The PDK used here is IHP SG13G2 with a modified .lib file: the timing, capacitance and power values were changed, while the .lef, .gds and wire RC files are unchanged. All results below are for the modified .lib, and differ from what the original PDK gives.

<file path="src/rtl/qspi_ctrl.sv">
// qspi_ctrl: quad-SPI master for a boot flash and two optional PSRAMs.
// Define QSPI_CTRL_RAM_EN to enable the RAM A / RAM B targets.
module qspi_ctrl (
  input  logic        clk,
  input  logic        rstn,
  input  logic        start,
  input  logic [1:0]  target,
  input  logic        write,
  input  logic [23:0] addr,
  input  logic [1:0]  len,
  input  logic [31:0] wdata,
  output logic [31:0] rdata,
  output logic        busy,
  output logic        done,
  output logic        error,
  output logic        qspi_clk,
  output logic [3:0]  qspi_data_out,
  output logic [3:0]  qspi_data_oe,
  input  logic [3:0]  qspi_data_in,
  output logic        qspi_flash_select,
  output logic        qspi_ram_a_select,
  output logic        qspi_ram_b_select
);

  typedef enum logic [2:0] {
    IDLE,
    CMD,
    ADDR,
    MODE,
    DUMMY,
    DATA,
    DONE
  } state_t;

  state_t state, state_d;

  logic        ph;
  logic [3:0]  cnt;
  logic [31:0] sh;
  logic [1:0]  tgt;
  logic [1:0]  ln;
  logic        wr;
  logic [23:0] adr;
  logic [31:0] wd;
  logic        err_q;

  logic        bad;
  logic        accept;
  logic        step;
  logic        drive;
  logic [2:0]  ni;
  logic [4:0]  pos;

`ifdef QSPI_CTRL_RAM_EN
  assign bad = (target == 2'd3) ||
               (target == 2'd0 && write);
`else
  assign bad = (target != 2'd0) || write;
`endif

  assign accept = start &&
                  (state == IDLE || state == DONE);
  assign busy = state inside {CMD, ADDR, MODE, DUMMY, DATA};
  assign done = (state == DONE);
  assign error = err_q;

  // cnt counts remaining SPI cycles of the current field
  assign step = busy && ph && (cnt == 4'd0);

  assign drive = (state inside {CMD, ADDR, MODE}) ||
                 (state == DATA && wr);

  assign qspi_clk = busy && ph;
  assign qspi_data_oe = drive ? 4'hF : 4'h0;
  assign qspi_data_out = drive ? sh[31:28] : 4'h0;

  assign qspi_flash_select = !(busy && tgt == 2'd0);
`ifdef QSPI_CTRL_RAM_EN
  assign qspi_ram_a_select = !(busy && tgt == 2'd1);
  assign qspi_ram_b_select = !(busy && tgt == 2'd2);
`else
  assign qspi_ram_a_select = 1'b1;
  assign qspi_ram_b_select = 1'b1;
`endif

  // nibble index within DATA -> little-endian bit slot
  assign ni = {ln, 1'b1} - cnt[2:0];
  assign pos = {ni[2:1], ~ni[0], 2'b00};

  always_comb begin
    state_d = state;
    unique case (state)
      IDLE, DONE: begin
        state_d = IDLE;
        if (accept && !bad)
          state_d = (target == 2'd0) ? ADDR : CMD;
      end
      CMD:
        if (step) state_d = ADDR;
      ADDR:
        if (step) begin
          if (tgt == 2'd0) state_d = MODE;
          else if (wr) state_d = DATA;
          else state_d = DUMMY;
        end
      MODE:
        if (step) state_d = DUMMY;
      DUMMY:
        if (step) state_d = DATA;
      DATA:
        if (step) state_d = DONE;
      default: state_d = IDLE;
    endcase
  end

  always_ff @(posedge clk or negedge rstn) begin
    if (!rstn) state <= IDLE;
    else state <= state_d;
  end

  always_ff @(posedge clk or negedge rstn) begin
    if (!rstn) begin
      ph <= 1'b0;
      cnt <= 4'd0;
      sh <= 32'd0;
      tgt <= 2'd0;
      ln <= 2'd0;
      wr <= 1'b0;
      adr <= 24'd0;
      wd <= 32'd0;
      err_q <= 1'b0;
      rdata <= 32'd0;
    end else begin
      err_q <= accept && bad;
      if (accept && !bad) begin
        tgt <= target;
        ln <= len;
        wr <= write;
        adr <= addr;
        wd <= wdata;
        ph <= 1'b0;
        if (!write) rdata <= 32'd0;
        if (target == 2'd0) begin
          sh <= {addr, 8'h00};
          cnt <= 4'd5;
        end else begin
          sh <= {(write ? 8'h02 : 8'h0B), 24'h0};
          cnt <= 4'd1;
        end
      end else if (busy) begin
        ph <= ~ph;
        if (!ph) begin
          if (state == DATA && !wr)
            rdata[pos +: 4] <= qspi_data_in;
        end else if (cnt != 4'd0) begin
          cnt <= cnt - 4'd1;
          sh <= {sh[27:0], 4'h0};
        end else begin
          unique case (state)
            CMD: begin
              sh <= {adr, 8'h00};
              cnt <= 4'd5;
            end
            ADDR:
              unique case (1'b1)
                tgt == 2'd0: begin
                  sh <= {8'hA5, 24'h0};
                  cnt <= 4'd1;
                end
                wr: begin
                  sh <= {wd[7:0], wd[15:8],
                         wd[23:16], wd[31:24]};
                  cnt <= {1'b0, ln, 1'b1};
                end
                default: cnt <= 4'd3;
              endcase
            MODE: cnt <= 4'd3;
            DUMMY: cnt <= {1'b0, ln, 1'b1};
            default: cnt <= 4'd0;
          endcase
        end
      end
    end
  end

endmodule

</file>
<file path="config.mk">
export PLATFORM = ihp-sg13g2
export DESIGN_NAME = qspi_ctrl
export DESIGN_NICKNAME = d
export VERILOG_FILES = /design/src/rtl/qspi_ctrl.sv
export SDC_FILE = /design/constraint.sdc
export NUM_CORES = 1
export LEC_CHECK = 0
export BUFFER_PORTS_ARGS = -buffer_cell sg13g2_buf_2
export CAP_MARGIN = 20
export CORE_MARGIN = 25
export CORE_UTILIZATION = 55
export DETAILED_ROUTE_END_ITERATION = 10
export LIB_FILES = /design/modified/sg13g2_stdcell_typ_1p20V_25C.lib
export PLACE_DENSITY = 0.77
export SLEW_MARGIN = 10
export SYNTH_ARGS = -nofsm -noshare
export SYNTH_HDL_FRONTEND = slang
export SYNTH_SLANG_ARGS = --single-unit
</file>
<file path="constraint.sdc">
create_clock -name clk -period 1.4 [get_ports clk]
set_clock_uncertainty 0.05 [all_clocks]
set_input_delay 0.14 -clock clk [delete_from_list [all_inputs] [get_ports clk]]
set_output_delay 0.14 -clock clk [all_outputs]
set_load 0.01 [all_outputs]
</file>
<file path="ihp-sg13g2_excerpts/config.mk">
# From ihp-sg13g2/config.mk (excerpt)
# The design's config.mk overrides what is set with ?=.
export DONT_USE_CELLS += \
sg13g2_lgcp_1 \
sg13g2_sighold \
sg13g2_slgcp_1 \
sg13g2_dfrbp_2
export MIN_ROUTING_LAYER    ?= Metal2
export MAX_ROUTING_LAYER    ?= Metal5
</file>
<file path="ihp-sg13g2_excerpts/tech.lef">
# From ihp-sg13g2/lef/sg13g2_tech.lef (excerpt)
LAYER Metal1
  TYPE ROUTING ;
  DIRECTION HORIZONTAL ;
  PITCH 0.42 ;
  WIDTH 0.16 ;
END Metal1
LAYER Metal2
  TYPE ROUTING ;
  DIRECTION VERTICAL ;
  PITCH 0.48 ;
  WIDTH 0.20 ;
END Metal2
LAYER Metal3
  TYPE ROUTING ;
  DIRECTION HORIZONTAL ;
  PITCH 0.42 ;
  WIDTH 0.20 ;
END Metal3
LAYER Metal4
  TYPE ROUTING ;
  DIRECTION VERTICAL ;
  PITCH 0.48 ;
  WIDTH 0.20 ;
END Metal4
LAYER Metal5
  TYPE ROUTING ;
  DIRECTION HORIZONTAL ;
  PITCH 0.42 ;
  WIDTH 0.20 ;
END Metal5
# From ihp-sg13g2/lef/sg13g2_stdcell.lef (excerpt)
SITE CoreSite
  CLASS CORE ;
  SIZE 0.48 BY 3.78 ;
END CoreSite
</file>
<file path="ihp-sg13g2_excerpts/setRC.tcl">
# From ihp-sg13g2/setRC.tcl (excerpt)
# kohm/um and pF/um, for estimates until the routed wires are extracted.
set_layer_rc -layer Metal2 -resistance 2.53519E-03 -capacitance 1.69121E-04
set_layer_rc -layer Metal3 -resistance 1.54329E-03 -capacitance 1.82832E-04
set_layer_rc -layer Metal4 -resistance 6.31424E-04 -capacitance 1.66454E-04
set_layer_rc -layer Metal5 -resistance 6.84051E-04 -capacitance 8.57431E-05
set_wire_rc -signal -resistance 2.07259E-03 -capacitance 1.73072E-04
set_wire_rc -clock -resistance 2.48603E-03 -capacitance 1.44812E-04
</file>
<file path="ihp-sg13g2_excerpts/modified/cells.lib">
/* modified .lib (not the original values) */
/* An excerpt, not the whole library; the values are the modified ones that the flow read. Cells:
   for some kinds of gate, the type with the most total area after synthesis of run 1. Some cells of
   the worst setup path after synthesis of run 1 are included. Delay tables are given for some arcs
   of that path, cut to the rows and columns near its slews and loads. Of an arc's conditions, only
   those that set its delay on the path are kept. Further tables are examples, with their first few
   index points only. Other cells, attributes and tables are omitted. */
/* /design/modified/sg13g2_stdcell_typ_1p20V_25C.lib (modified) */
library (sg13g2_stdcell_typ_1p20V_25C) {
  delay_model : table_lookup;
  capacitive_load_unit (1,pf);
  leakage_power_unit : "1pW";
  time_unit : "1ns";
  voltage_unit : "1V";
  nom_voltage : 1.2;
  power_lut_template (POWER_7x7ds1) {
    variable_1 : input_transition_time;
    variable_2 : total_output_net_capacitance;
  }
  lu_table_template (TIMING_DELAY_7x7ds1) {
    variable_1 : input_net_transition;
    variable_2 : total_output_net_capacitance;
  }
  power_lut_template (passive_POWER_7x1ds1) {
    variable_1 : input_transition_time;
  }
  cell (sg13g2_a21o_2) {
    area : 14.5152;
    pin (X) {
      direction : "output";
      function : "((A1*A2)+B1)";
      max_capacitance : 0.6;
      timing () {
        related_pin : "A2";
        timing_sense : positive_unate;
        timing_type : combinational;
        when : "!B1";
        cell_rise (TIMING_DELAY_7x7ds1) {
          index_1 ("0.0186, 0.0966, 0.174");
          index_2 ("0.001, 0.0468, 0.078");
          values ( \
            "0.0936777, 0.174113, 0.220011", \
            "0.129122, 0.21018, 0.256083", \
            "0.155711, 0.238226, 0.284316" \
          );
        }
      }
    }
    pin (A1) {
      direction : "input";
      capacitance : 0.0020581;
    }
    pin (A2) {
      direction : "input";
      capacitance : 0.00205359;
    }
    pin (B1) {
      direction : "input";
      capacitance : 0.00195146;
    }
  }
  cell (sg13g2_a21oi_2) {
    area : 14.5152;
    pin (Y) {
      direction : "output";
      function : "!((A1*A2)+B1)";
      max_capacitance : 0.6;
      timing () {
        related_pin : "B1";
        timing_sense : negative_unate;
        timing_type : combinational;
        when : "(A1 * !A2)";
        cell_rise (TIMING_DELAY_7x7ds1) {
          index_1 ("0.0186, 0.0966");
          index_2 ("0.001, 0.0468, 0.078");
          values ( \
            "0.0418072, 0.184286, 0.278441", \
            "0.0686965, 0.220931, 0.315329" \
          );
        }
      }
    }
    pin (A1) {
      direction : "input";
      capacitance : 0.00412726;
    }
    pin (A2) {
      direction : "input";
      capacitance : 0.004317;
    }
    pin (B1) {
      direction : "input";
      capacitance : 0.00400448;
    }
  }
  cell (sg13g2_a221oi_1) {
    area : 14.5152;
    cell_leakage_power : 224.156;
    pin (Y) {
      direction : "output";
      function : "!((A1*A2)+(B1*B2)+C1)";
      max_capacitance : 0.3;
    }
    pin (A1) {
      direction : "input";
      capacitance : 0.00210625;
    }
    pin (A2) {
      direction : "input";
      capacitance : 0.00213175;
    }
    pin (B1) {
      direction : "input";
      capacitance : 0.00207642;
    }
    pin (B2) {
      direction : "input";
      capacitance : 0.00214462;
    }
    pin (C1) {
      direction : "input";
      capacitance : 0.00202769;
    }
  }
  cell (sg13g2_and2_1) {
    area : 9.072;
    cell_leakage_power : 176.141;
    pin (X) {
      direction : "output";
      function : "(A*B)";
      max_capacitance : 0.3;
      timing () {
        related_pin : "A";
        timing_sense : positive_unate;
        timing_type : combinational;
        cell_rise (TIMING_DELAY_7x7ds1) {
          index_1 ("0.0186, 0.0966");
          index_2 ("0.001, 0.0234");
          values ( \
            "0.0828719, 0.168853", \
            "0.123109, 0.210306" \
          );
        }
      }
    }
    pin (A) {
      direction : "input";
      capacitance : 0.00205947;
    }
    pin (B) {
      direction : "input";
      capacitance : 0.00205426;
    }
  }
  cell (sg13g2_buf_1) {
    area : 7.2576;
    cell_leakage_power : 140.103;
    pin (X) {
      direction : "output";
      function : "A";
      max_capacitance : 0.3;
    }
    pin (A) {
      direction : "input";
      capacitance : 0.00235393;
    }
  }
  cell (sg13g2_buf_8) {
    area : 23.5872;
    pin (X) {
      direction : "output";
      function : "A";
      max_capacitance : 2.4;
      timing () {
        related_pin : "A";
        timing_sense : positive_unate;
        timing_type : combinational;
        cell_fall (TIMING_DELAY_7x7ds1) {
          index_1 ("0.0186, 0.0966");
          index_2 ("0.001, 0.1872");
          values ( \
            "0.051063, 0.104153", \
            "0.0811604, 0.13523" \
          );
        }
      }
    }
    pin (A) {
      direction : "input";
      capacitance : 0.00890841;
    }
  }
  cell (sg13g2_dfrbpq_1) {
    area : 48.9888;
    cell_leakage_power : 929.139;
    pin (Q) {
      direction : "output";
      function : "IQ";
      max_capacitance : 0.3;
      timing () {
        related_pin : "CLK";
        timing_sense : non_unate;
        timing_type : rising_edge;
        cell_fall (TIMING_DELAY_7x7ds1) {
          index_1 ("0.0186, 0.0966");
          index_2 ("0.001, 0.0234");
          values ( \
            "0.131142, 0.17775", \
            "0.16311, 0.209825" \
          );
        }
      }
    }
    pin (CLK) {
      direction : "input";
      capacitance : 0.00221574;
      internal_power () {
        rise_power (passive_POWER_7x1ds1) {
          index_1 ("0.0186, 0.0966");
          values ( \
            "0.00684902, 0.00660951" \
          );
        }
      }
    }
    pin (D) {
      direction : "input";
      capacitance : 0.0011357;
    }
    pin (RESET_B) {
      direction : "input";
      capacitance : 0.00406933;
    }
    ff (IQ,IQN) {
      clear : "RESET_B'";
      clocked_on : "CLK";
      next_state : "D";
    }
  }
  cell (sg13g2_inv_1) {
    area : 5.4432;
    cell_leakage_power : 76.2339;
    pin (Y) {
      direction : "output";
      function : "!(A)";
      max_capacitance : 0.3;
      timing () {
        related_pin : "A";
        timing_sense : negative_unate;
        timing_type : combinational;
        cell_rise (TIMING_DELAY_7x7ds1) {
          index_1 ("0.0186, 0.0966");
          index_2 ("0.001, 0.0234, 0.039");
          values ( \
            "0.0203591, 0.0840479, 0.126856", \
            "0.0394351, 0.126105, 0.170619" \
          );
        }
      }
    }
    pin (A) {
      direction : "input";
      capacitance : 0.00286745;
    }
  }
  cell (sg13g2_mux2_1) {
    area : 18.144;
    cell_leakage_power : 482.824;
    pin (X) {
      direction : "output";
      function : "(!S*A0)+(S*A1)";
      max_capacitance : 0.3;
      timing () {
        related_pin : "A0";
        timing_sense : positive_unate;
        timing_type : combinational;
        cell_rise (TIMING_DELAY_7x7ds1) {
          index_1 ("0.0186, 0.0966");
          index_2 ("0.001, 0.0234, 0.039");
          values ( \
            "0.0676534, 0.128128, 0.16614", \
            "0.0980647, 0.158824, 0.196918" \
          );
        }
      }
      internal_power () {
        related_pin : "S";
        rise_power (POWER_7x7ds1) {
          index_1 ("0.0186, 0.0966, 0.174");
          index_2 ("0.001, 0.0234, 0.039");
          values ( \
            "0.00599067, 0.00624186, 0.00626001", \
            "0.00593038, 0.00616884, 0.00620739", \
            "0.00590979, 0.00610152, 0.00614218" \
          );
        }
      }
    }
    pin (A0) {
      direction : "input";
      capacitance : 0.00197419;
    }
    pin (A1) {
      direction : "input";
      capacitance : 0.00204807;
    }
    pin (S) {
      direction : "input";
      capacitance : 0.00358572;
    }
  }
  cell (sg13g2_nand3_1) {
    area : 9.072;
    cell_leakage_power : 91.544;
    pin (Y) {
      direction : "output";
      function : "!(A*B*C)";
      max_capacitance : 0.3;
      timing () {
        related_pin : "A";
        timing_sense : negative_unate;
        timing_type : combinational;
        cell_rise (TIMING_DELAY_7x7ds1) {
          index_1 ("0.0186, 0.0966");
          index_2 ("0.001, 0.0234");
          values ( \
            "0.0350975, 0.12246", \
            "0.0675331, 0.181344" \
          );
        }
      }
    }
    pin (A) {
      direction : "input";
      capacitance : 0.00201584;
    }
    pin (B) {
      direction : "input";
      capacitance : 0.00210664;
    }
    pin (C) {
      direction : "input";
      capacitance : 0.00208542;
    }
  }
  cell (sg13g2_nor2_1) {
    area : 7.2576;
    cell_leakage_power : 124.385;
    pin (Y) {
      direction : "output";
      function : "!(A+B)";
      max_capacitance : 0.3;
      timing () {
        related_pin : "A";
        timing_sense : negative_unate;
        timing_type : combinational;
        cell_rise (TIMING_DELAY_7x7ds1) {
          index_1 ("0.0186, 0.0966");
          index_2 ("0.001, 0.0234, 0.039");
          values ( \
            "0.0390115, 0.160813, 0.244307", \
            "0.0610179, 0.189757, 0.273533" \
          );
        }
      }
    }
    pin (A) {
      direction : "input";
      capacitance : 0.00319271;
    }
    pin (B) {
      direction : "input";
      capacitance : 0.00306501;
    }
  }
  cell (sg13g2_o21ai_1) {
    area : 9.072;
    cell_leakage_power : 206.423;
    pin (Y) {
      direction : "output";
      function : "!((A1+A2)*B1)";
      max_capacitance : 0.3;
      timing () {
        related_pin : "A2";
        timing_sense : negative_unate;
        timing_type : combinational;
        cell_rise (TIMING_DELAY_7x7ds1) {
          index_1 ("0.0186, 0.0966");
          index_2 ("0.001, 0.0234, 0.039");
          values ( \
            "0.0836318, 0.309401, 0.462942", \
            "0.125693, 0.360349, 0.514394" \
          );
        }
      }
      internal_power () {
        related_pin : "B1";
        rise_power (POWER_7x7ds1) {
          index_1 ("0.0186, 0.0966, 0.174");
          index_2 ("0.001, 0.0234, 0.039");
          values ( \
            "0.00107021, 0.00139475, 0.00138993", \
            "0.000973288, 0.00124559, 0.00127022", \
            "0.00106699, 0.00115418, 0.00124035" \
          );
        }
      }
    }
    pin (A1) {
      direction : "input";
      capacitance : 0.00286582;
    }
    pin (A2) {
      direction : "input";
      capacitance : 0.00283951;
    }
    pin (B1) {
      direction : "input";
      capacitance : 0.00272819;
    }
  }
  cell (sg13g2_or3_1) {
    area : 12.7008;
    cell_leakage_power : 162.158;
    pin (X) {
      direction : "output";
      function : "(A+B+C)";
      max_capacitance : 0.3;
    }
    pin (A) {
      direction : "input";
      capacitance : 0.00254235;
    }
    pin (B) {
      direction : "input";
      capacitance : 0.00247708;
    }
    pin (C) {
      direction : "input";
      capacitance : 0.00235502;
    }
  }
  cell (sg13g2_or4_1) {
    area : 14.5152;
    pin (X) {
      direction : "output";
      function : "(A+B+C+D)";
      max_capacitance : 0.3;
      timing () {
        related_pin : "A";
        timing_sense : positive_unate;
        timing_type : combinational;
        cell_fall (TIMING_DELAY_7x7ds1) {
          index_1 ("0.0186, 0.0966");
          index_2 ("0.001, 0.0234");
          values ( \
            "0.268308, 0.39354", \
            "0.306014, 0.431217" \
          );
        }
      }
    }
    pin (A) {
      direction : "input";
      capacitance : 0.00253609;
    }
    pin (B) {
      direction : "input";
      capacitance : 0.00244721;
    }
    pin (C) {
      direction : "input";
      capacitance : 0.0024151;
    }
    pin (D) {
      direction : "input";
      capacitance : 0.00233464;
    }
  }
  cell (sg13g2_tiehi) {
    area : 7.2576;
    cell_leakage_power : 65.034;
    pin (L_HI) {
      direction : "output";
      function : "1";
    }
  }
  cell (sg13g2_xnor2_1) {
    area : 14.5152;
    cell_leakage_power : 296.046;
    pin (Y) {
      direction : "output";
      function : "!(A^B)";
      max_capacitance : 0.3;
      timing () {
        related_pin : "A";
        timing_sense : non_unate;
        timing_type : combinational;
        cell_rise (TIMING_DELAY_7x7ds1) {
          index_1 ("0.0186, 0.0966, 0.174");
          index_2 ("0.001, 0.0234, 0.039");
          values ( \
            "0.0582038, 0.199464, 0.295691", \
            "0.0876734, 0.233884, 0.330501", \
            "0.105981, 0.263613, 0.361064" \
          );
        }
      }
    }
    pin (A) {
      direction : "input";
      capacitance : 0.00522826;
    }
    pin (B) {
      direction : "input";
      capacitance : 0.00473213;
    }
  }
}
</file>
# results with the modified .lib
# Yosys cells after proc, flatten, opt, wreduce, memory -nomap -nowiden
# Cells that the tools add are included.
[totals]
input_bits = 68
wordCells = 98
reg_bits = 134
[classes]
mux = 35
eq_ne = 14
bitwise = 2
shifts = 2
add_sub_neg = 3
reduce_logical = 31
[op_table]
columns = ["cell", "n"]
rows = [
  ["$mux 32", 10],
  ["$pmux 32 s2", 2],
  ["$bwmux 32", 1],
  ["$shift 4x7->32 const A", 1],
  ["$shiftx 4x7->32", 1],
  ["$mux 4", 7],
  ["$mux 3", 7],
  ["$pmux 3 s6", 1],
  ["$ne 2x2->1 const B", 6],
  ["$pmux 3 s4", 1],
  ["$eq 3x3->1 const B", 3],
  ["$logic_and 1x1->1", 8],
  ["$reduce_and 4->1", 2],
  ["$reduce_bool 2->1", 4],
  ["$reduce_bool 4->1", 2],
  ["$neg 5->7", 1],
  ["$eq 3x2->1 const B", 2],
  ["$pmux 3 s2", 1],
  ["$ne 5x2->1 const B", 1],
  ["$reduce_and 5->1", 1],
  ["$reduce_bool 5->1", 1],
  ["$logic_not 2->1", 2],
  ["$logic_not 4->1", 1],
  ["$mux 2", 2],
  ["other kinds (12)", 19],
]

# Longest topological paths before layout
# Gate-level depths: netlist of run 1.
[depth]
ltp_word = 9
ltp_mapped = 10

# Least setup slack after synthesis of run 1
# Ideal clock, no wire load.
[synth_timing]
path_kind = "register to register"
startpoint = "reg cnt[1]"
endpoint = "reg sh[16]"
path_slack_ns = 0.127
n_path_buf = 5
setup_ns = 0.115
t_arrival_ns = 1.109
stages_incl_launch_ff = 11
path_cell_list = "dfrbpq_1 buf_8 or4_1 buf_4 a21oi_2 buf_4 a21o_2 buf_8 buf_8 a22oi_1 o21ai_1"
[synth_via]
elab_chain_cells = 5
word_cells_on_any_way = 8
[synth_rtl]
columns = ["item", "line", "rtl"]
rows = [
  ["start, declared", "38", "logic [3:0] cnt;"],
  ["start signal, assigned", "156", "cnt <= cnt - 4'd1;"],
  ["start signal, assigned", "173", "cnt <= {1'b0, ln, 1'b1};"],
  ["start signal, assigned", "178", "DUMMY: cnt <= {1'b0, ln, 1'b1};"],
  ["$reduce_bool 4->1 *", "155", "end else if (cnt != 4'd0) begin"],
  ["$mux 32", "155", ""],
  ["$mux 32", "152", "if (!ph) begin"],
  ["$mux 32", "150", "end else if (busy) begin"],
  ["$mux 32", "135", "if (accept && !bad) begin"],
  ["end signal, assigned", "144", "sh <= {addr, 8'h00};"],
  ["end signal, assigned", "157", "sh <= {sh[27:0], 4'h0};"],
  ["end signal, assigned", "161", "sh <= {adr, 8'h00};"],
  ["end, declared", "39", "logic [31:0] sh;"],
]
# Mark *: on every way between the ends. The rest lies on a longest branch, timed or not. The select of a mux whose other input is x is not followed.
# A chain may end at the register's enable or synchronous reset.

# Worst setup path after layout of run 1
[layout_timing]
startpoint = "reg state[1]"
endpoint = "reg sh[26]"
[layout_via]
elab_chain_cells = 6
word_cells_on_any_way = 21
[layout_rtl]
columns = ["item", "line", "rtl"]
rows = [
  ["start, declared", "35", "state_t state, state_d;"],
  ["start signal, assigned", "118", "else state <= state_d;"],
  ["$eq 3x2->1, or another cell as far along", "63, 159", ""],
  ["$pmux 32 s2 / $logic_or 1x1->1 (equally long branches)", "159, 62", ""],
  ["$mux 32 / $logic_and 1x1->1 (equally long branches)", "155, 61", ""],
  ["$mux 32 / $logic_and 1x1->1 (equally long branches)", "152, 135", ""],
  ["$mux 32, or another cell as far along", "150", ""],
  ["$mux 32 / $reduce_and 4->1 (equally long branches)", "--", ""],
]
# Parallel ways exist; a longest one is shown, timed or not. The select of a mux whose other input is x is not followed.

# Cells and area after synthesis of run 1, for the excerpt's cell types
[synth_cell_usage]
columns = ["cell", "n", "total_area_um2"]
rows = [
  ["dfrbpq_1", 134, 6564.5],
  ["o21ai_1", 84, 762.0],
  ["mux2_1", 40, 725.8],
  ["nand3_1", 59, 535.2],
  ["a221oi_1", 28, 406.4],
  ["buf_1", 42, 304.8],
  ["inv_1", 54, 293.9],
  ["buf_8", 6, 141.5],
  ["and2_1", 11, 99.8],
  ["nor2_1", 11, 79.8],
  ["or3_1", 5, 63.5],
  ["xnor2_1", 3, 43.5],
  ["a21o_2", 1, 14.5],
  ["a21oi_2", 1, 14.5],
  ["or4_1", 1, 14.5],
  ["tiehi", 1, 7.3],
  ["other types (16)", 222, 2111.0],
  ["all cells", 703, 12182.7],
]

# Slew, load and delay along the worst setup path after synthesis of run 1
# Ideal clock, no wire load.
[synth_launch]
path_kind = "register to register"
launch_clk_at_ns = 0.0000
[synth_arcs]
columns = ["cell", "arc", "edges", "input_transition_ns", "output_load_pF", "cell_delay_ns", "t_out_ns"]
rows = [
  ["dfrbpq_1", "CLK -> Q", "rise -> fall", 0.0000, 0.0088, 0.1397, 0.1397],
  ["buf_8", "A -> X", "fall -> fall", 0.0312, 0.0291, 0.0640, 0.2036],
  ["or4_1", "A -> X", "fall -> fall", 0.0218, 0.0037, 0.2848, 0.4885],
  ["buf_4", "A -> X", "fall -> fall", 0.0638, 0.0304, 0.0848, 0.5733],
  ["a21oi_2", "B1 -> Y", "fall -> rise", 0.0316, 0.0040, 0.0558, 0.6291],
  ["buf_4", "A -> X", "rise -> rise", 0.0466, 0.0186, 0.0812, 0.7103],
  ["a21o_2", "A2 -> X", "rise -> rise", 0.0299, 0.0091, 0.1130, 0.8232],
  ["buf_8", "A -> X", "rise -> rise", 0.0392, 0.0360, 0.0645, 0.8877],
  ["buf_8", "A -> X", "rise -> rise", 0.0260, 0.0223, 0.0550, 0.9427],
  ["a22oi_1", "A2 -> Y", "rise -> fall", 0.0202, 0.0027, 0.0584, 1.0011],
  ["o21ai_1", "A2 -> Y", "fall -> rise", 0.0610, 0.0011, 0.1078, 1.1089],
]
[synth_capture]
t_arrival_ns = 1.1089
t_required_ns = 1.2354
path_slack_ns = 0.1266

# results with the modified .lib
==> summary.txt, run 1 <==
================================================================================
Number of top-level design ports                                             115
Simple-gate share of the synthesized area                                  0.153
Initial drt markers                                                          710
Category of the worst setup path capture point                          register
Total number of yosys warnings                                                 1
Final nets                                                                 1,067
Avg Inst Size Synth                                                   17.3 sq um
Power density of the placed cells                                    461 nW/um^2
Worst-case headroom to the max-slew limit                                  0.862
Launch instance of the worst min-delay path                              addr[2]
Number of buffers added by the clock tree synthesis step                      49
Placed Cells                                                                 870
Number of placement rows                                                      38
Final worst path period share                                              0.985
Xor/xnor cell area share of the yosys netlist                            0.00596
Fin crit period                                                          1380 ps
Failing checks                                                      fanout limit
Mapped cell area                                                    12,200 sq um
Share of cells above drive strength 1                                      0.243
Grt total ovfl                                                                 0
Setup violation total in the final timing report                               0
Sum of routed wire segments on Metal2                                  15,000 um
Data required time of the critical path                                  1530 ps
Result of the run                                                   finished with violations
First-pass iteration count of the detailed router                              5
Cell with the most instances after synthesis                        sg13g2_dfrbpq_1
# port buffers                                                               112
Main combinational cell family by area after synthesis              compound AO/OA/AOI/OAI gates
Leading cell types by total area after synthesis                    sg13g2_dfrbpq_1 (54%), sg13g2_o21ai_1 (6.3%), sg13g2_mux2_1 (6.0%), sg13g2_nand3_1 (4.4%), sg13g2_nand2_1 (3.9%)
Total Routed Length                                                    30,200 um
Routed Metal3 length                                                   13,300 um
VDD IR-drop max                                                          16.8 mV
Number of antenna repair diodes                                                0
Max Used Layer                                                            Metal5
Maxcap violations                                                              0
Share of Yosys cell area claimed by the top area cell type                 0.539
Arrival time reported for the critical path endpoint                     1510 ps
Placeable Area                                                      21,300 sq um
Drt drc                                                                        0
Post-route non-filler standard cell count                                  1,003
WHS Path Cells                                                                 3
CTS sink cnt                                                                 134
Crit Path Max Fanout                                                           8
Number of antenna violations at the first check in global routing              0
Total via count after detailed routing                                     6,639
Max frequency                                                            725 MHz
Yosys cell types                                                              32
Synthesized flop and latch total                                             134
Top cells by instance count after synthesis                         sg13g2_dfrbpq_1 (134), sg13g2_o21ai_1 (84), sg13g2_nand2_1 (66)
Vias in the first global route                                             6,481
Max-slew violation total from the final report                                 0
Metal4 wirelength from detailed routing                                  1870 um
Area Overhead vs Synth                                                     34.7%
Tap Cells                                                                      0
Dominant delay contributor by cell family on the critical path      compound AO/OA/AOI/OAI gates
Number of buffers on the longest clock path                                    3
WS Path Type                                                        register to register
Leak Pwr                                                                  603 nW
Average via count per standard cell                                         6.62
WP buf/inv                                                                     3
Layout Utilization                                                         0.770
Length in cells of the worst reg-to-reg path                                   8
Post-route antenna net violation count                                         0
Startpoint of the most critical register-to-register path               state[1]
Largest incremental delay on the critical path                            240 ps
Effective utilization at floorplan                                         0.572
Global-route wire length before repair                                 45,300 um
Final instance area                                                 16,400 sq um
Unrepaired setup endpoints after global routing                              yes
Number of max-fanout violations in the final report                            1
Most used flip-flop cell after synthesis                            sg13g2_dfrbpq_1
GPL Wtd Cong                                                               0.582
Global-route usage over all layers                                        0.0990
Portion of the post-synthesis area used by sequential elements             0.539
Share of the synthesized area in compound gates (AO/OA/AOI/OAI)            0.156
Latest clock arrival within the worst-skew pair                           290 ps
Clock transition at the registers of the reported paths                    20 ps
DIE WIDTH                                                                 199 um
Cell mode on critical path                                          sg13g2_buf_1
Destination of the worst register-to-register timing path                 sh[26]
Cell type contributing the most total cell area after synthesis     sg13g2_dfrbpq_1
FF-to-FF setup slack                                                       20 ps
Worst Hold Class                                                    primary input to register
Mux cell area share after synthesis                                       0.0596
Pin count of the biggest net entering global routing                          17
Clock tree from TritonCTS                                                  built
Critical-path top delay cell                                        sg13g2_or3_1
Dpl cell area                                                       13,600 sq um
Worst hold endpoint                                                       sh[10]
Final hold violation count                                                     0
Worst path cell trace                                               buf_1, nor2b_2, buf_2, buf_1, a21oi_1, or3_1, a221oi_1, a21o_1
Gate Count Post-Synth                                                        703
Routed WL per cell                                                       30.1 um
Slew of the pin with the lowest slew margin                               346 ps
Die footprint                                                       39,500 sq um
Htree depth                                                                    5
Overall die height                                                        199 um
Root Driver                                                         sg13g2_buf_8
Worst Setup Start Kind                                                  register
Detailed placement HPWL                                                21,000 um
================================================================================
==> routing by layer <==
metal / vias up / track usage
Metal1: 3182 / -
Metal2: 3115 / 0.251
Metal3: 335 / 0.153
Metal4: 7 / 0.00258
Metal5: - / 0
==> report_power, final <==
part | switching (W) | internal, W
clock | 0.00137 | 0.00236
combinational | 0.000311 | 0.000235
sequential | 0.0000508 | 0.00323
total | 0.00173 | 0.00583
==> registers in the layout, indices dropped and copies added (netlist names) <==
name / flops
cnt: 4
ph: 1
rdata: 32
error: 1
tgt: 2
adr: 24
ln: 2
sh: 32
wr: 1
wd: 32
state: 3
==> through the flow <==
stage          setup slack (ps)  hold WS, ps  setup TNS, ps  power (W)
4_1_cts                    3.87        0.503              0    0.00750
2_1_floorplan               127          172              0    0.00349
3_3_place_gp               61.6          202              0    0.00370
5_1_grt                   -57.9         3.76           -426    0.00784
3_5_place_dp              -24.2          204           -129    0.00373
6_report                   21.0         17.4              0    0.00756
==> what timing repair did <==
item,4_1_cts,5_1_grt
hold endpoints to repair,58,4
setup buffers,6,24
endpoints found under the setup margin,15,106
hold buffers,47,3
pin swaps,6,37
resized for setup,5,59
gates cloned,0,0
==> worst max path at each step <==
stage                           to  slack, ps  cells past startpoint      from
after detailed placement  rdata[8]        -20                      9  state[2]
after floorplan             sh[16]        130                     10    cnt[1]
after CTS                 rdata[4]          4                      8  state[2]
after global placement      sh[16]         60                      7    cnt[1]
final                       sh[26]         20                      8  state[1]
after global routing        sh[16]        -60                      8  state[2]
==> placed cells by master, fill, tap and decap left out, types with 2 or more instances in the layout <==
cell type / n
sg13g2_dfrbpq_1: 130
sg13g2_xor2_1: 2
sg13g2_buf_8: 46
sg13g2_inv_1: 54
sg13g2_buf_4: 6
sg13g2_nand2b_1: 5
sg13g2_buf_1: 111
sg13g2_nand2b_2: 2
sg13g2_nor2b_1: 6
sg13g2_tiehi: 2
sg13g2_nand2_2: 11
sg13g2_nor3_1: 7
sg13g2_a22oi_1: 26
sg13g2_buf_16: 17
sg13g2_a221oi_1: 28
sg13g2_dfrbpq_2: 4
sg13g2_nor2_2: 3
sg13g2_a21o_1: 4
sg13g2_a21oi_2: 3
sg13g2_buf_2: 145
sg13g2_nand3_1: 59
sg13g2_nor4_2: 3
sg13g2_o21ai_1: 84
sg13g2_dlygate4sd3_1: 50
sg13g2_and2_1: 10
sg13g2_a21oi_1: 39
sg13g2_nor4_1: 6
sg13g2_nand4_1: 21
sg13g2_nor2_1: 9
sg13g2_nand2_1: 55
sg13g2_nor2b_2: 2
sg13g2_xnor2_1: 3
sg13g2_mux2_1: 40
sg13g2_or3_1: 5
==> cell type report <==
| type | instances | area [sq um] |
|---|---|---|
| Fill cell | 802 | 4900 |
| Clock buffer | 55 | 1550 |
| Timing Repair Buffer | 320 | 3330 |
| Tie cell | 2 | 14.5 |
| Multi-Input combinational cell | 438 | 4650 |
| Sequential cell | 134 | 6570 |
| Inverter | 54 | 294 |
==> tightest hold or removal path, cell delays in order <==
cell and delay, ps:
sg13g2_buf_2 50, sg13g2_nand2_1 60, sg13g2_o21ai_1 70
==> logic make-up (layout without fill, tap and decap cells) <==
group / Yosys count / count (layout)
AOI/OAI and AO/OA: 185 / 185
other: 1 / 2
DFF: 134 / 134
xor gates and xnor gates: 5 / 5
buffers and inverters: 130 / 429
muxes: 40 / 40
and+or+nand+nor: 208 / 208
(Power assumes the default switching activity.)
==> inputs of run 2 (changes only) <==
ABC_AREA = 1   (was default)
CORE_UTILIZATION = 25   (was 55)
PLACE_DENSITY = 0.39   (was 0.77)
SKIP_LAST_GASP = 1   (was default)
# results with the modified .lib
==> run 2 against run 1 <==
  * The run still ends with fanout limit unresolved
  * Critical path depth up 2
  * Cell count is 6.4% higher
  * Maximum frequency rose by 5.9%
  * Combinational power decreased by 65%
  * Via count decreased by 15%
==> summary.txt, run 2 <==
=====================================================================================
Leak Pwr                                                                      2340 nW   was 603 nW
Global-route usage over all layers                                             0.0519   was 0.0990
Portion of the post-synthesis area used by sequential elements                  0.548   was 0.539
Destination of the worst register-to-register timing path                      sh[22]   was sh[26]
VDD IR-drop max                                                               7.51 mV   was 16.8 mV
Largest registers ranked by flip-flop count                              rdata: 32 flops, sh: 32 flops, wd: 32 flops   unchanged
Length in cells of the worst reg-to-reg path                                       10   was 8
Worst Setup Start Kind                                                       register   unchanged
Tap Cells                                                                           0   unchanged
Data required time of the critical path                                       1540 ps   was 1530 ps
Top cells by instance count after synthesis                              sg13g2_a21oi_1 (149), sg13g2_dfrbpq_1 (134), sg13g2_inv_1 (118)   was sg13g2_dfrbpq_1 (134), sg13g2_o21ai_1 (84), sg13g2_nand2_1 (66)
Max frequency                                                                 768 MHz   was 725 MHz
Final nets                                                                      1,131   was 1,067
Most frequent standard cell in the layout excluding fill and tap cells   sg13g2_a21oi_1   was sg13g2_buf_2
Sequential cell area                                                       6560 sq um   was 6570 sq um
Total via count after detailed routing                                          5,676   was 6,639
Clock tree from TritonCTS                                                       built   unchanged
Worst Hold Class                                                         primary input to register   unchanged
Arrival time reported for the critical path endpoint                          1440 ps   was 1510 ps
Detailed placement HPWL                                                     21,600 um   was 21,000 um
FF-to-FF setup slack                                                           100 ps   was 20 ps
Number of antenna repair diodes                                                     0   unchanged
Startpoint of the most critical register-to-register path                    state[0]   was state[1]
Post-route antenna net violation count                                              0   unchanged
Max-slew violation total from the final report                                      0   unchanged
Fin crit period                                                               1300 ps   was 1380 ps
Result of the run                                                        finished with violations   unchanged
Final worst path period share                                                   0.930   was 0.985
Overall die height                                                             269 um   was 199 um
Pin count of the biggest net entering global routing                               17   unchanged
Average via count per standard cell                                              5.32   was 6.62
CTS sink cnt                                                                      134   unchanged
WHS Path Cells                                                                      4   was 3
Worst slack at placement                                                      37.3 ps   was -24.2 ps
Die footprint                                                            72,300 sq um   was 39,500 sq um
Number of antenna violations at the first check in global routing                   0   unchanged
Number of inserted filler cells in the final layout                             3,165   was 802
Area Overhead vs Synth                                                          34.2%   was 34.7%
Yosys cell types                                                                   24   was 32
First-pass iteration count of the detailed router                                   4   was 5
Gate Count Post-Synth                                                             775   was 703
Unrepaired setup endpoints after global routing                                   yes   unchanged
Number of placement rows                                                           57   was 38
Leading cell types by total area after synthesis                         sg13g2_dfrbpq_1 (55%), sg13g2_a21oi_1 (11%), sg13g2_nor2_1 (6.1%), sg13g2_inv_1 (5.4%), sg13g2_nand2_1 (5.2%)   was sg13g2_dfrbpq_1 (54%), sg13g2_o21ai_1 (6.3%), sg13g2_mux2_1 (6.0%), sg13g2_nand3_1 (4.4%), sg13g2_nand2_1 (3.9%)
Total Routed Length                                                         28,300 um   was 30,200 um
Max Used Layer                                                                 Metal4   was Metal5
Avg Inst Size Synth                                                        15.5 sq um   was 17.3 sq um
Multi-input gate area                                                      4410 sq um   was 4650 sq um
Total number of yosys warnings                                                      1   unchanged
Worst setup path startpoint                                                  state[0]   was state[1]
Fin Setup TNS                                                                    0 ps   unchanged
Share of Yosys cell area claimed by the top area cell type                      0.548   was 0.539
Metal4 wirelength from detailed routing                                        111 um   was 1870 um
Crit Path Max Fanout                                                                7   was 8
Setup violation total in the final timing report                                    0   unchanged
Final hold violation count                                                          0   unchanged
Maxcap violations                                                                   0   unchanged
Share of cells above drive strength 1                                           0.210   was 0.243
Slew of the pin with the lowest slew margin                                    204 ps   was 346 ps
Mapped cell area                                                         12,000 sq um   was 12,200 sq um
Failing checks                                                           fanout limit   unchanged
Worst-case headroom to the max-slew limit                                       0.919   was 0.862
Htree depth                                                                         5   unchanged
Global-route wire length before repair                                      42,800 um   was 45,300 um
Synthesized flop and latch total                                                  134   unchanged
Number of top-level design ports                                                  115   unchanged
Latest clock arrival within the worst-skew pair                                290 ps   about the same
Number of max-fanout violations in the final report                                 1   unchanged
Layout Utilization                                                              0.341   was 0.770
Drt drc                                                                             0   unchanged
Number of buffers on the longest clock path                                         3   unchanged
Worst setup path endpoint                                                      sh[22]   was sh[26]
Effective utilization at floorplan                                              0.254   was 0.572
Cell with the most instances after synthesis                             sg13g2_a21oi_1   was sg13g2_dfrbpq_1
Clock transition at the registers of the reported paths                         20 ps   about the same
Root Driver                                                              sg13g2_buf_8   unchanged
Initial drt markers                                                               183   was 710
GPL Wtd Cong                                                                    0.501   was 0.582
DIE WIDTH                                                                      269 um   was 199 um
Routed WL per cell                                                            26.5 um   was 30.1 um
Vias in the first global route                                                  6,397   was 6,481
Most used flip-flop cell after synthesis                                 sg13g2_dfrbpq_1   unchanged
Placeable Area                                                           47,100 sq um   was 21,300 sq um
Number of buffers added by the clock tree synthesis step                           49   unchanged
Power density of the placed cells                                         446 nW/um^2   was 461 nW/um^2
Cell type contributing the most total cell area after synthesis          sg13g2_dfrbpq_1   unchanged
Sum of routed wire segments on Metal2                                       14,300 um   was 15,000 um
Routed Metal3 length                                                        13,900 um   was 13,300 um
Least setup slack across all paths after layout                               97.9 ps   was 21.0 ps
Most used cells in the layout excluding fill and tap cells               sg13g2_a21oi_1 (148), sg13g2_buf_2 (142), sg13g2_dfrbpq_1 (134)   was sg13g2_buf_2 (145), sg13g2_dfrbpq_1 (130), sg13g2_buf_1 (111)
Grt total ovfl                                                                      0   unchanged
Category of the worst setup path capture point                               register   unchanged
WS Path Type                                                             register to register   unchanged
# port buffers                                                                    112   unchanged
=====================================================================================
-- run 2: cell types whose count changed after synthesis, sizes merged, moves of 11 or more --
cell | before | now
a21oi | 42 | 153
a221oi | 28 | 0
and2 | 11 | 0
buf | 76 | 41
inv | 54 | 120
mux2 | 40 | 29
nand2 | 66 | 87
nand3 | 59 | 7
nand4 | 21 | 0
nor2 | 12 | 101
nor2b | 8 | 61
o21ai | 84 | 2
-- run 2: worst min-delay path by stage --
stage / from / to
global route: addr[10] / adr[10]
floorplan: rstn / adr[0]
detailed placement: tgt[0] / tgt[0]
CTS: addr[10] / adr[10]
finish: addr[20] / adr[20]
global placement: tgt[1] / tgt[1]
-- run 2: layout make-up --
| type | count | area share |
|---|---|---|
| sequential | 134 | 0.409 |
| multi-input combinational | 479 | 0.274 |
| timing repair buffer | 277 | 0.179 |
| clock buffer | 55 | 0.0963 |
| inverter | 120 | 0.0409 |
| tie | 2 | 0.000903 |
-- run 2: report_power, final --
| group | switching (W) | internal (W) | total, W |
|---|---|---|---|
| registers | 0 | 0.00319 | 0.00319 |
| logic | 0.0000883 | 0.000101 | 0.000189 |
| clock network | 0.00142 | 0.00236 | 0.00379 |
| total | 0.00151 | 0.00565 | 0.00716 |
-- run 2: critical path: stages, from the launching register on --
cell and delay (ps):
sg13g2_dfrbpq_1 200, sg13g2_inv_2 90, sg13g2_a21oi_1 180, sg13g2_nor2_2 90, sg13g2_nor2_1 80, sg13g2_nor2_1 60
sg13g2_a21oi_2 130, sg13g2_buf_4 130, sg13g2_buf_1 80, sg13g2_nor2_1 40, sg13g2_a21oi_1 60
-- run 2: logic make-up (layout without fill, tap and decap cells) --
group / Yosys count / count (layout) / share of synthesized area
buffers and inverters: 161 / 452 / 0.0867
AND/OR/NAND/NOR: 273 / 273 / 0.180
XOR/XNOR: 5 / 5 / 0.00606
multiplexers: 29 / 29 / 0.0439
AO/OA/AOI/OAI: 172 / 172 / 0.135
other: 1 / 2 / 0.000606
flip-flops: 134 / 134 / 0.548
-- run 2: repair_timing --
item                                    4_1_cts  5_1_grt
endpoints found under the setup margin        4       60
endpoints found under the hold margin        48        0
hold buffers                                 47        0
pin swaps                                     0        3
resized for setup                             1       11
setup buffers                                 0        6
-- run 2: layer usage --
layer / up-vias / track usage
Metal3: 26 / 0.0922
Metal2: 2501 / 0.118
Metal1: 3149 / -
Metal4: 0 / 0
Metal5: - / 0
-- run 2: metrics by stage --
step	cells	total power, W	cell area [sq um]	hold slack (ps)
final	1067	0.00716	16100	21.1
after global routing	1067	0.00745	16100	4.40
after CTS	1061	0.00725	16000	0.776
after detailed placement	959	0.00334	13700	182
after global placement	959	0.00334	13700	181
after floorplan	776	0.00322	12000	171
==> inputs of run 3 (changes only) <==
BUFFER_PORTS_ARGS = default   (was -buffer_cell sg13g2_buf_2)
DONT_BUFFER_PORTS = 1   (was default)
PLACE_DENSITY = 0.36   (was 0.39)
# results with the modified .lib
==> run 3 against run 2 <==
  * The flow finishes with violations (hold timing, fanout limit)
  * Wire length shrank 4.0%
  * Cell count down 12%
  * Register-to-register slack hardly changed
  * Count of clock-buffer cells in the layout stayed put
  * First-iteration DRC count shrank 2.2%
  * Critical path depth shrank 2
  * Sequential cell count unchanged
  * Maximum frequency up 0.50%
==> summary.txt, run 3 (synthesis results as in run 2) <==
=====================================================================================
Number of max-fanout violations in the final report                                 1   unchanged
Unrepaired setup endpoints after global routing                                   yes   unchanged
DIE WIDTH                                                                      269 um   unchanged
Average via count per standard cell                                              5.75   was 5.32
Detailed placement HPWL                                                     20,300 um   was 21,600 um
Worst-case headroom to the max-slew limit                                       0.899   was 0.919
Worst slack at placement                                                    -0.641 ps   was 37.3 ps
Worst Hold Class                                                         primary input to async pin   was primary input to register
Crit Path Max Fanout                                                                7   unchanged
Total Routed Length                                                         27,100 um   was 28,300 um
Number of inserted filler cells in the final layout                             3,135   was 3,165
Area Overhead vs Synth                                                          24.3%   was 34.2%
Setup violation total in the final timing report                                    0   unchanged
Category of the worst setup path capture point                               register   unchanged
Tap Cells                                                                           0   unchanged
Number of buffers on the longest clock path                                         3   unchanged
Final-layout worst hold slack                                                -85.7 ps   was 21.1 ps
Drt drc                                                                             0   unchanged
Clock tree from TritonCTS                                                       built   unchanged
Worst Setup Start Kind                                                       register   unchanged
Number of antenna repair diodes                                                     0   unchanged
Global-route wire length before repair                                      41,700 um   was 42,800 um
Post-route antenna net violation count                                              0   unchanged
Clock transition at the registers of the reported paths                         20 ps   about the same
Power density of the placed cells                                         473 nW/um^2   was 446 nW/um^2
Overall power after layout                                                  0.00705 W   was 0.00716 W
Root Driver                                                              sg13g2_buf_8   unchanged
Leak Pwr                                                                      2420 nW   was 2340 nW
Result of the run                                                        finished with violations   unchanged
Length in cells of the worst reg-to-reg path                                        8   was 10
Max-slew violation total from the final report                                      0   unchanged
# port buffers                                                                      0   was 112
Failing checks                                                           hold timing, fanout limit   was fanout limit
Routed WL per cell                                                            29.1 um   was 26.5 um
Final worst path period share                                                   0.925   was 0.930
Number of buffers added by the clock tree synthesis step                           49   unchanged
Slew of the pin with the lowest slew margin                                    253 ps   was 204 ps
Effective utilization at floorplan                                              0.254   unchanged
Final hold violation count                                                        134   was 0
Maxcap violations                                                                   0   unchanged
Placeable Area                                                           47,100 sq um   unchanged
Number of placement rows                                                           57   unchanged
Largest registers ranked by flip-flop count                              rdata: 32 flops, sh: 32 flops, wd: 32 flops   unchanged
Global-route usage over all layers                                             0.0506   was 0.0519
Htree depth                                                                         5   unchanged
Pin count of the biggest net entering global routing                              135   was 17
Arrival time reported for the critical path endpoint                          1430 ps   was 1440 ps
Vias in the first global route                                                  5,927   was 6,397
FF-to-FF setup slack                                                           100 ps   about the same
Max frequency                                                                 772 MHz   was 768 MHz
GPL Wtd Cong                                                                    0.511   was 0.501
Destination of the worst register-to-register timing path                   rdata[30]   was sh[22]
Initial drt markers                                                               179   was 183
Layout Utilization                                                              0.316   was 0.341
WS Path Type                                                             register to register   unchanged
VDD IR-drop max                                                               7.46 mV   was 7.51 mV
Share of cells above drive strength 1                                          0.0953   was 0.210
Fin crit period                                                               1300 ps   about the same
Number of antenna violations at the first check in global routing                   0   unchanged
Startpoint of the most critical register-to-register path                    state[1]   was state[0]
First-pass iteration count of the detailed router                                   4   unchanged
Final nets                                                                        998   was 1,131
Number of top-level design ports                                                  115   unchanged
Most frequent standard cell in the layout excluding fill and tap cells   sg13g2_a21oi_1   unchanged
Grt total ovfl                                                                      0   unchanged
Overall die height                                                             269 um   unchanged
Data required time of the critical path                                       1530 ps   was 1540 ps
CTS sink cnt                                                                      134   unchanged
Die footprint                                                            72,300 sq um   unchanged
Latest clock arrival within the worst-skew pair                                290 ps   about the same
Total via count after detailed routing                                          5,370   was 5,676
Most used cells in the layout excluding fill and tap cells               sg13g2_a21oi_1 (147), sg13g2_dfrbpq_1 (134), sg13g2_inv_1 (117)   was sg13g2_a21oi_1 (148), sg13g2_buf_2 (142), sg13g2_dfrbpq_1 (134)
Least setup slack across all paths after layout                                104 ps   was 97.9 ps
=====================================================================================
run 3: metrics by stage:
stage / cells / cell area (sq um) / TNS [ps]
floorplan: 776 / 12000 / 0
detailed placement: 818 / 12300 / -0.641
finish: 934 / 14900 / 0
global placement: 817 / 12300 / 0
global route: 934 / 14900 / -243
CTS: 932 / 14800 / 0
run 3: layout make-up:
class / count / area (sq um) / share of cell area
Clock buffer: 55 / 1550 / 0.104
Inverter: 120 / 662 / 0.0445
Timing Repair Buffer: 144 / 1670 / 0.112
Multi-Input combinational cell: 479 / 4420 / 0.297
Tie cell: 2 / 14.5 / 0.000975
Sequential cell: 134 / 6560 / 0.441
run 3: worst max path at each step:
stage	start	end	slack, ps	cells past startpoint
2_1_floorplan	state[0]	sh[19]	300	9
6_report	state[1]	rdata[30]	100	8
5_1_grt	state[2]	rdata[30]	-40	8
3_5_place_dp	target[0]	sh[8]	-0.6	11
4_1_cts	state[0]	sh[7]	3	11
3_3_place_gp	state[0]	adr[21]	70	10
run 3: metal layers:
layer	track usage	wire length [um]
Metal5	0	0
Metal4	0	212
Metal3	0.0880	13100
Metal2	0.117	13900
run 3: power breakdown:
part	internal, W	switching [W]
Combinational	0.0000737	0.0000300
Sequential	0.00319	0
Clock	0.00236	0.00139
run 3: repair_timing:
| action | in CTS | in global routing |
|---|---|---|
| endpoints found under the hold margin | 78 | 0 |
| hold buffers | 59 | 0 |
| setup endpoints to repair | 11 | 96 |
| gates cloned | 0 | 0 |
| setup buffers | 0 | 2 |
| gates resized for setup | 2 | 16 |
| pin swaps | 0 | 2 |
run 3: critical path, stage by stage, from the launching register on:
cell and delay (ps):
sg13g2_dfrbpq_1 210, sg13g2_xor2_1 190, sg13g2_nor3_2 60, sg13g2_buf_4 80, sg13g2_buf_2 100, sg13g2_nor2b_1 160, sg13g2_nor2b_2 180, sg13g2_nand2_1 110
sg13g2_nand2_1 60
